File: config.mk
export PLATFORM = asap7
export DESIGN_NAME = raster_ram_shim
export DESIGN_NICKNAME = d
export VERILOG_FILES = /design/src/rtl/raster_ram_shim.sv
export SDC_FILE = /design/constraint.sdc
export NUM_CORES = 1
export LEC_CHECK = 0
export BUFFER_PORTS_ARGS = -buffer_cell BUFx2_ASAP7_75t_R
export CAP_MARGIN = 20
export CORE_ASPECT_RATIO = 0.9
export CORE_UTILIZATION = 57
export CORNER = TC
export CTS_BUF_LIST = BUFx8_ASAP7_75t_R BUFx16f_ASAP7_75t_R
export DETAILED_ROUTE_END_ITERATION = 6
export HOLD_SLACK_MARGIN = 5.0
export PLACE_DENSITY = 0.89
export SLEW_MARGIN = 10
export SYNTH_ARGS = -nofsm -noshare
export SYNTH_HDL_FRONTEND = slang
export SYNTH_SLANG_ARGS = --single-unit
File: constraint.sdc
# times in ps, capacitances in fF
create_clock -name clk -period 750 [get_ports clk]
set_input_delay 37.5 -clock clk [delete_from_list [all_inputs] [get_ports clk]]
set_output_delay 37.5 -clock clk [all_outputs]
set_load 2 [all_outputs]
File: src/rtl/raster_ram_shim.sv
// Scanner-to-RAM shim: takes committed ADC samples and writes them into a
// circular buffer in system RAM through a single-word Wishbone classic master.
module raster_ram_shim #(
  parameter int                  DATA_WID  = 24,
  parameter int                  BUS_WID   = 32,
  parameter int                  ADDR_WID  = 32,
  parameter logic [ADDR_WID-1:0] BASE_ADDR = '0,
  parameter int                  MAX_WORDS = 1024,
  parameter int                  PTR_WID   = 16
) (
  input  logic                  clk,
  input  logic                  rst,
  input  logic [DATA_WID-1:0]   data,
  input  logic                  mem_commit,
  output logic                  mem_finished,
  output logic                  bus_cyc,
  output logic                  bus_stb,
  output logic                  bus_we,
  output logic [ADDR_WID-1:0]   bus_adr,
  output logic [BUS_WID-1:0]    bus_dat_w,
  output logic [BUS_WID/8-1:0]  bus_sel,
  input  logic                  bus_ack,
  input  logic                  bus_err,
  input  logic [PTR_WID-1:0]    rd_ptr,
  input  logic                  clear,
  output logic [PTR_WID-1:0]    wr_ptr,
  output logic [PTR_WID-1:0]    words_avail,
  output logic                  full,
  output logic                  bus_error
);

  // state      | meaning
  // IDLE       | waiting for a scanner commit; clear is honoured here only
  // WAIT_SPACE | sample latched, waiting for room in the buffer
  // BUS_WRITE  | Wishbone write in flight, outputs held until ack/err
  // ACK        | mem_finished high until the scanner drops mem_commit
  localparam logic [1:0] IDLE       = 2'd0;
  localparam logic [1:0] WAIT_SPACE = 2'd1;
  localparam logic [1:0] BUS_WRITE  = 2'd2;
  localparam logic [1:0] ACK        = 2'd3;

  localparam logic [PTR_WID:0]   MAX_W    = (PTR_WID+1)'(MAX_WORDS);
  localparam logic [PTR_WID-1:0] LAST_IDX = PTR_WID'(MAX_WORDS - 1);

  logic [1:0]          state;
  logic [BUS_WID-1:0]  sample;
  logic [PTR_WID:0]    diff;
  logic [PTR_WID:0]    avail_ext;
  logic [PTR_WID-1:0]  avail_next;
  logic [PTR_WID-1:0]  wr_ptr_inc;
  logic [ADDR_WID-1:0] adr_next;
  logic                space_ok;

  // An out-of-range rd_ptr is treated the same as a full buffer.
  always_comb begin
    diff       = {1'b0, wr_ptr} - {1'b0, rd_ptr};
    avail_ext  = diff[PTR_WID] ? (diff + MAX_W) : diff;
    avail_next = avail_ext[PTR_WID-1:0];
    wr_ptr_inc = (wr_ptr == LAST_IDX) ? '0 : (wr_ptr + PTR_WID'(1));
    adr_next   = BASE_ADDR + (ADDR_WID'(wr_ptr) << 2);
    space_ok   = !full && ({1'b0, rd_ptr} < MAX_W);
  end

  always_ff @(posedge clk or posedge rst) begin
    if (rst) begin
      state        <= IDLE;
      sample       <= '0;
      mem_finished <= 1'b0;
      bus_cyc      <= 1'b0;
      bus_stb      <= 1'b0;
      bus_we       <= 1'b0;
      bus_adr      <= '0;
      bus_dat_w    <= '0;
      bus_sel      <= '0;
      wr_ptr       <= '0;
      words_avail  <= '0;
      full         <= 1'b0;
      bus_error    <= 1'b0;
    end else begin
      words_avail <= avail_next;
      full        <= (avail_next == LAST_IDX);
      case (state)
        IDLE: begin
          if (clear) begin
            wr_ptr    <= '0;
            bus_error <= 1'b0;
          end else if (mem_commit) begin
            sample <= BUS_WID'($signed(data));
            state  <= WAIT_SPACE;
          end
        end
        WAIT_SPACE: begin
          if (space_ok) begin
            bus_adr   <= adr_next;
            bus_dat_w <= sample;
            bus_sel   <= '1;
            bus_cyc   <= 1'b1;
            bus_stb   <= 1'b1;
            bus_we    <= 1'b1;
            state     <= BUS_WRITE;
          end
        end
        BUS_WRITE: begin
          // An error still advances the pointer so the scanner never deadlocks.
          if (bus_ack || bus_err) begin
            bus_cyc      <= 1'b0;
            bus_stb      <= 1'b0;
            bus_we       <= 1'b0;
            bus_sel      <= '0;
            wr_ptr       <= wr_ptr_inc;
            mem_finished <= 1'b1;
            if (bus_err) bus_error <= 1'b1;
            state        <= ACK;
          end
        end
        ACK: begin
          if (!mem_commit) begin
            mem_finished <= 1'b0;
            state        <= IDLE;
          end
        end
        default: state <= IDLE;
      endcase
    end
  end

endmodule
# Word-level counts from Yosys, hierarchy flattened
# Cells that the tools add are included.
[totals] regBits=106 in_bits=46 output_inout_bits=106 word_cells=66
[op_classes] n_addsub=3 n_lt_le_gt_ge=1 eq_ne=12 muxes=24 bitwise_logic=1 reduce_logical=14
[op_table] op="16-bit two-way mux" count=4
[op_table] op="16-bit by 10-bit == test with 1-bit output (second input constant)" count=2
[op_table] op="16-bit case mux with 2 select lines" count=1
[op_table] op="16-bit by 16-bit subtractor with 17-bit output" count=1
[op_table] op="16-bit by 1-bit adder with 16-bit output (second input constant)" count=1
[op_table] op="16-bit by 11-bit adder with 16-bit output (second input constant)" count=1
[op_table] op="16-bit by 11-bit less-than comparator with 1-bit output (second input constant)" count=1
[op_table] op="2-bit inequality test (second input constant)" count=7
[op_table] op="3-bit AND reduction" count=4
[op_table] op="2-bit two-way mux" count=5
[op_table] op="4-bit two-way mux" count=2
[op_table] op="2-bit case mux with 4 select lines" count=1
[op_table] op="4-bit case mux with 2 select lines" count=1
[op_table] op="1-bit two-way mux" count=7
[op_table] op="1-bit case mux with 2 select lines" count=3
[op_table] op="2-bit nonzero test" count=3
[op_table] op="5-bit AND reduction" count=1
[op_table] op="2-bit == test (second input constant)" count=2
[op_table] op="4-bit AND reduction" count=1
[op_table] op="2-bit by 1-bit == test with 1-bit output (second input constant)" count=1
[op_table] op="2-bit logical NOT" count=1
[op_table] op="2-bit AND reduction" count=1
[op_table] op="1-bit logical AND" count=1
[op_table] op="1-bit logical NOT" count=1
[op_table] op="other kinds (2)" count=2

# Depth between registers and ports, before layout
# Gate-level depths: netlist of run 1.
[depth] word_depth=4 mapped_depth=11

# Worst setup path before layout of run 1
# OpenSTA, ideal clock, no wires.
[synth_timing] path_type="flip-flop to flip-flop" startpoint="register wr_ptr[0]" endpoint="register full" setup_ps=22.1 arrival_time_ps=419.0 required_time_ps=727.9 path_slack_ps=308.9 path_stages_with_launch=12 synth_period_minus_slack_ps=441.1 cell_sequence="DFFASRHQNx1 > AND2x2 > FAx1 > INVx1 > MAJx2 > OA221x2 > NOR2x1 > AOI221x1 > OR4x1 > OR4x2 > OAI21x1 > AND5x2"
[synth_via] elab_chain_cells=4
[synth_rtl] element="start: declaration" line="26" rtl="output logic [PTR_WID-1:0] wr_ptr,"
[synth_rtl] element="start signal: assignment" line="110" rtl="wr_ptr <= wr_ptr_inc;"
[synth_rtl] element="16-bit by 16-bit subtractor with 17-bit output *" line="56" rtl="diff = {1'b0, wr_ptr} - {1'b0, rd_ptr};"
[synth_rtl] element="16-bit by 11-bit adder with 16-bit output" line="57" rtl="avail_ext = diff[PTR_WID] ? (diff + MAX_W) : diff;"
[synth_rtl] element="16-bit two-way mux *" line="57"
[synth_rtl] element="16-bit by 10-bit == test with 1-bit output *" line="81" rtl="full <= (avail_next == LAST_IDX);"
[synth_rtl] element="end signal: assignment" line="81"
[synth_rtl] element="end: declaration" line="28" rtl="output logic full,"
# Mark *: on every way between the ends. The rest lies on a longest branch, timed or not.
# A chain may end at the register's enable or synchronous reset.

# Worst setup path after layout of run 1
# Same ends and word-level chain as after synthesis.

==> flow_summary.toml, run 1 <==
[outcome]
status = "finished clean"

[timing]
setup_slack_ps = 278
grt_setup_unrepaired = "false"
fin_tns_setup_ps = 0
fmax_mhz = 2120
finalCritPeriodShare_pct = 62.9
clock_skew_ps = 4.21
period_minus_slack_ps = 472
worst_pin_slew_ps = 251
relSlewSlack_pct = 21.7
slew_violations = 0
setup_viol = 0
hold_violations = 0

[placed_design]
gp_congestion = 0.562
dpl_worst_slack_ps = 281
place_hpwl_mm = 1.27
placement.cell_area_um2 = 98.6
portBuffers = 135
dpl.cell_count = 889

[setup_path]
arrival_ps = 510
worst_setup_path_start_kind = "flop"
cp_cell_sequence = "AND2x2, FAx1, INVx1, MAJx2, OA221x2, NOR2x1, AOI221x1, OR4x1, OR4x2, OAI21x1, AND5x2"
required_ps = 788
crit_path_max_incr_delay_ps = 74
worstSetupEndpointType = "flop"
cp_max_fo = 5
crit_buf_inv = 1
timing_worst_setup_path_type = "reg2reg"
cpMaxStageDelayCell = "DFFASRHQNx1"
worst_path_dominant_cell_family = "simple AND/OR/NAND/NOR gates"

[cts]
cts_buffers = 9
clock_sinks = 102
path_clk_slew_ps = 19
cts_buffer_depth = 2
clk_latency_ps = 57
hold_buffers = 25
cts_tree = "done"
ctsResizeCount = 0
postCtsSetupRepairBufs = 0
htree_levels = 3
root_buffer = "BUFx8"

[pwr]
p_leak_uw = 0.0736
switching_share_pct = 33.6
switching_power_uw = 202
power_frac_seq_pct = 42.3
ir_drop_v = 0.00230
p_int_uw = 400
power_frac_clock_pct = 19.5
p_comb_share_pct = 38.2
power.density_nw_per_um2 = 5850

[routing]
ant_nets = 0
drcViolationCount = 0
vias = 5892
routedWlPerCell_um = 1.79
drt_pass1_iterations = 4
vias_per_cell = 6.34
drt_iter0_drc = 93
drt_wl_total_mm = 1.67

[global_routing]
grt_use_total_pct = 10.2
grt_max_degree = 53
grt_pass1_vias = 5785
gr-total-overflow = 0
grt_pass1_wl_mm = 2.69

[logic_synthesis]
async_reset_ff_share_pct = 100
synth_top_area_cell = "DFFASRHQNx1"
synth_area_per_cell_um2 = 0.141
synth_seq_cells = 102
synth_cells = 608
yosys_warnings = 1
ys_seq_area_share_pct = 45.2
synth.top_cell.area_share_pct = 45.2
syn-cell-area_um2 = 85.6
synth_ff_type = "DFFASRHQNx1"
ys_top_cells_by_area = "DFFASRHQNx1 45%, OA21x2 8.5%, NAND2x1 8.4%"
yosys.cell_types.count = 44

[floorplanning]
core-area_um2 = 146
die_h_um = 13.6
num_rows = 42
ioPinCount = 152
initial_core_util_pct = 58.7
die_area_um2 = 203
fp.dieW_um = 14.9

[layout]
areaGrowthSynthToFinish_pct = 20.3
design_area_um2 = 103
post-route-util_pct = 70.7
layout.nets = 888
antenna_cells = 0
layout-drive-gt1-share_pct = 41.1
nFillCells = 736
final_cells = 930

[worst_hold_path]
hold_path.class = "in2async"

[job]
cap_violations = 0
==> cells in the mapped netlist, types with 3 or more instances <==
library cell and number:
AND2x2 21, AND3x1 17, AND4x1 8, AO21x1 17, AO221x1 3, AOI21x1 5
BUFx2 49, BUFx6f 6, DFFASRHQNx1 102, INVx1 88, MAJx2 8, NAND2x1 82
NAND3x1 3, NOR2x1 17, OA211x2 6, OA21x2 71, OAI21x1 4, OR2x2 15
OR3x1 14, OR4x1 8, XNOR2x2 20, XOR2x1 4, XOR2x2 16
==> stage by stage <==
stage                     hold slack [ps]  total power (µW)
after floorplan                      41.2               429
after global placement               64.7               482
after detailed placement             65.0               487
after CTS                            8.83               605
after global routing                 6.73               621
final                                3.25               602
==> per-layer routing <==
metal	up-vias	share of wire [%]	global-route usage [%]	wire, µm
M7	-	0	0	0
M6	0	0	0	0
M5	0	5.1	3.30	85
M4	87	10	4.15	169
M3	361	51	22.0	856
M2	3202	33	20.1	556
M1	2242	-	-	-
==> state kept, by name, summed over array words and instances, names as in the netlist, 2 cells and up <==
signal,flops
bus_adr,16
wr_ptr,16
words_avail,16
bus_dat_w,24
sample,24
state,2
==> cell families after synthesis <==
| kind of cell | synth area share, % |
|---|---|
| buffers and inverters | 10.1 |
| other | 0.102 |
| AOI/OAI and AO/OA | 14.7 |
| and+or+nand+nor | 20.9 |
| xor gates and xnor gates | 7.56 |
| DFF | 45.2 |
| adders and majority gates | 1.46 |
==> final cells by class <==
| cell class | instances | area, µm² | share of cell area [%] |
|---|---|---|---|
| multi-input combinational | 357 | 38.2 | 37.1 |
| clock buffer | 13 | 2.27 | 2.21 |
| tie | 118 | 5.16 | 5.01 |
| tap | 84 | 2.45 | 2.38 |
| timing repair buffer | 164 | 12.0 | 11.7 |
| clock inverter | 3 | 0.306 | 0.297 |
| inverter | 89 | 3.94 | 3.82 |
| sequential | 102 | 38.7 | 37.5 |
==> cell usage in the layout (no fill, tap or decap), types with 2 or more instances in the layout <==
master,count
TIELOx1,16
XOR2x1,4
AOI211x1,2
BUFx3,4
NAND2x1,82
MAJx2,8
NAND2x2,2
INVx5,3
AND3x1,17
DFFASRHQNx1,102
NAND3x1,3
XOR2x2,16
OA211x2,6
OA21x2,71
AO21x1,17
AND2x2,21
BUFx2,160
XNOR2x2,20
INVx1,87
OR2x2,15
AOI21x1,5
AND4x1,8
OR3x1,14
OR4x1,8
TIEHIx1,102
BUFx8,13
NOR2x1,17
OAI21x1,4
AO221x1,3
==> power groups by stage <==
| stage | clock [µW] | combinational [µW] | sequential (µW) |
|---|---|---|---|
| 5_1_grt | 123 | 241 | 258 |
| 3_3_place_gp | 0 | 224 | 257 |
| 2_1_floorplan | 0 | 176 | 253 |
| 3_5_place_dp | 0 | 228 | 259 |
| 6_report | 117 | 230 | 255 |
| 4_1_cts | 118 | 231 | 255 |
==> worst paths after layout <==
path | start | slack [ps] | cells past startpoint | to
min in group clk | rd_ptr[0] | 11 | 2 | words_avail[0]
worst max-delay path | wr_ptr[0] | 278 | 11 | full
max in group asynchronous | rst | 599 | 3 | words_avail[9]
worst max register to register | wr_ptr[0] | 278 | 11 | full
worst min-delay path | rst | 3 | 2 | bus_dat_w[3]
worst min register to register | sample[1] | 70 | 2 | bus_dat_w[1]
No activity file was read; power rests on OpenSTA's default activity.
==> run 2: changes to the inputs <==
--- a/config.mk
+++ b/config.mk
@@ -8,12 +8,12 @@
 export BUFFER_PORTS_ARGS = -buffer_cell BUFx2_ASAP7_75t_R
 export CAP_MARGIN = 20
 export CORE_ASPECT_RATIO = 0.9
-export CORE_UTILIZATION = 57
+export CORE_UTILIZATION = 50
 export CORNER = TC
 export CTS_BUF_LIST = BUFx8_ASAP7_75t_R BUFx16f_ASAP7_75t_R
 export DETAILED_ROUTE_END_ITERATION = 6
 export HOLD_SLACK_MARGIN = 5.0
-export PLACE_DENSITY = 0.89
+export PLACE_DENSITY = 0.83
 export SLEW_MARGIN = 10
 export SYNTH_ARGS = -nofsm -noshare
 export SYNTH_HDL_FRONTEND = slang
==> constraint.sdc (replaced) <==
# times in ps, capacitances in fF
create_clock -name clk -period 400 [get_ports clk]
set_input_delay 20 -clock clk [delete_from_list [all_inputs] [get_ports clk]]
set_output_delay 20 -clock clk [all_outputs]
set_load 2 [all_outputs]
==> run 2 against run 1 <==
Compared with the run above:
- the run now ends with negative setup slack unresolved
- clock skew barely moved
- sequential power increased by 85%
- final area rose by 5.9%
- largest cell class unchanged
- highest routed layer unchanged
==> flow_summary.toml, run 2 (synthesis gave the netlist of run 1 again) <==
[timing]
grt_setup_unrepaired = "true"
period_minus_slack_ps = 421
fmax_mhz = 2380
fin_tns_setup_ps = -33.2
finalCritPeriodShare_pct = 105
fin_hold_ws_ps = 2.51
setup_viol = 2
relSlewSlack_pct = 40.1
worst_pin_slew_ps = 192
hold_violations = 0
clock_skew_ps = 4.16
setup_slack_ps = -20.8
slew_violations = 0

[cts]
path_clk_slew_ps = 21
clock_sinks = 102
ctsResizeCount = 0
cts_tree = "done"
htree_levels = 3
root_buffer = "BUFx8"
clk_latency_ps = 57
cts_buffer_depth = 2
cts_buffers = 9

[setup_path]
cp-startpoint = "wr_ptr[0]"
cp-endpoint = "full"
crit_path_max_incr_delay_ps = 61
arrival_ps = 460
cpMaxStageDelayCell = "DFFASRHQNx1"
cp_max_fo = 4
worstSetupEndpointType = "flop"
required_ps = 439
timing.rr.end = "full"
cp_cell_sequence = "AND2x2, FAx1, INVx1, MAJx2, OA221x2, NOR3x1, AO221x1, XOR2x2, OR4x2, OAI21x1, AND5x2"
reg2reg_from = "wr_ptr[0]"
reg2regPathDepth = 11
timing_worst_setup_path_type = "reg2reg"
worst_setup_path_start_kind = "flop"
regToRegSetupSlack_ps = -21

[routing]
ant_nets = 0
drcViolationCount = 0
routedWlPerCell_um = 1.69
drt_pass1_iterations = 4
vias_per_cell = 6.18
drt_wl_total_mm = 1.70
drt_iter0_drc = 136
vias = 6206

[layout]
design_area_um2 = 109
reg_top3 = "bus_dat_w: 24 flops, sample: 24 flops"
nFillCells = 868
final_common_cell = "BUFx2"
layout.nets = 956
final_cell_mix = "190 x BUFx2, 102 x DFFASRHQNx1, 102 x TIEHIx1"
areaGrowthSynthToFinish_pct = 27.4
layout-drive-gt1-share_pct = 45.5
antenna_cells = 0

[floorplanning]
die_area_um2 = 228
core-area_um2 = 167
die_h_um = 14.4
initial_core_util_pct = 51.4
fp.dieW_um = 15.8
ioPinCount = 152
num_rows = 45

[global_routing]
grt_use_total_pct = 9.35
grt_pass1_wl_mm = 2.77
grt_max_degree = 55
gr-total-overflow = 0
grt_pass1_vias = 6054

[pwr]
ir_drop_v = 0.00389
p_int_uw = 737
switching_power_uw = 390
power.density_nw_per_um2 = 10300
power_frac_seq_pct = 41.8
switching_share_pct = 34.6
p_comb_share_pct = 40.5
p_leak_uw = 0.0826
power_frac_clock_pct = 17.7

[worst_hold_path]
hold_path.class = "in2async"

[placed_design]
gp_congestion = 0.558
portBuffers = 135
place_hpwl_mm = 1.26
placement.cell_area_um2 = 102

[job]
cap_violations = 0

[outcome]
failed_checks = "negative setup slack"
status = "finished, violations left"
## run 2: worst min path at each step
stage	start	end	slack (ps)	cells after the start
floorplan	rd_ptr[1]	words_avail[1]	24	1
global placement	data[17]	sample[17]	47	2
detailed placement	data[15]	sample[15]	47	2
CTS	rd_ptr[5]	words_avail[5]	8	3
global route	rst	bus_adr[14]	8	3
finish	rst	bus_adr[14]	3	3
## run 2: area by class of cell
class / instances / area (µm²) / share of cell area [%]
flip-flops and latches: 102 / 38.7 / 35.5
multi-input cells: 357 / 38.2 / 35.0
repair buffers: 232 / 17.8 / 16.3
tie cells: 118 / 5.16 / 4.73
inverters: 89 / 3.94 / 3.61
well taps: 90 / 2.62 / 2.41
clock buffers: 9 / 1.57 / 1.44
clock inverters: 7 / 1.08 / 0.989
## run 2: routing by layer
metal	up-vias	wire length (µm)	share of wire [%]	GRT usage, %
M1	2381	-	-	-
M2	3366	591	35	20.0
M3	362	850	50	18.9
M4	97	172	10	3.51
M5	0	81	4.8	3.41
M6	0	0	0	0
M7	-	0	0	0
## run 2: through the flow
stage          power (µW)  cells  setup WS (ps)  util (%)
5_1_grt              1170   1004          -30.7      65.4
6_report             1130   1004          -20.8      65.4
4_1_cts              1130   1004          -22.0      65.4
2_1_floorplan         804    724          -32.6         -
3_5_place_dp          923    932          -18.4      61.4
3_3_place_gp          917    932          -10.3      61.4
## run 2: power groups by stage
stage | registers [µW] | logic, µW | clock network [µW]
3_5_place_dp | 479 | 444 | 0
5_1_grt | 477 | 478 | 213
6_report | 471 | 456 | 200
2_1_floorplan | 475 | 329 | 0
4_1_cts | 472 | 457 | 203
3_3_place_gp | 478 | 440 | 0
## run 2: worst max-delay path, delay by kind of cell (launching register included)
family,cells,cell delay [ps]
compound gates,3,89
fa+ha+maj,2,59
xor+xnor,1,31
buf+inv,1,16
simple gates,4,144
flops,1,61
## run 2: repair_timing
action,in CTS,in global routing
endpoints found under the hold margin,81,0
hold buffers,55,0
setup buffers,1,1
setup endpoints to repair,2,3
pin swaps,7,7
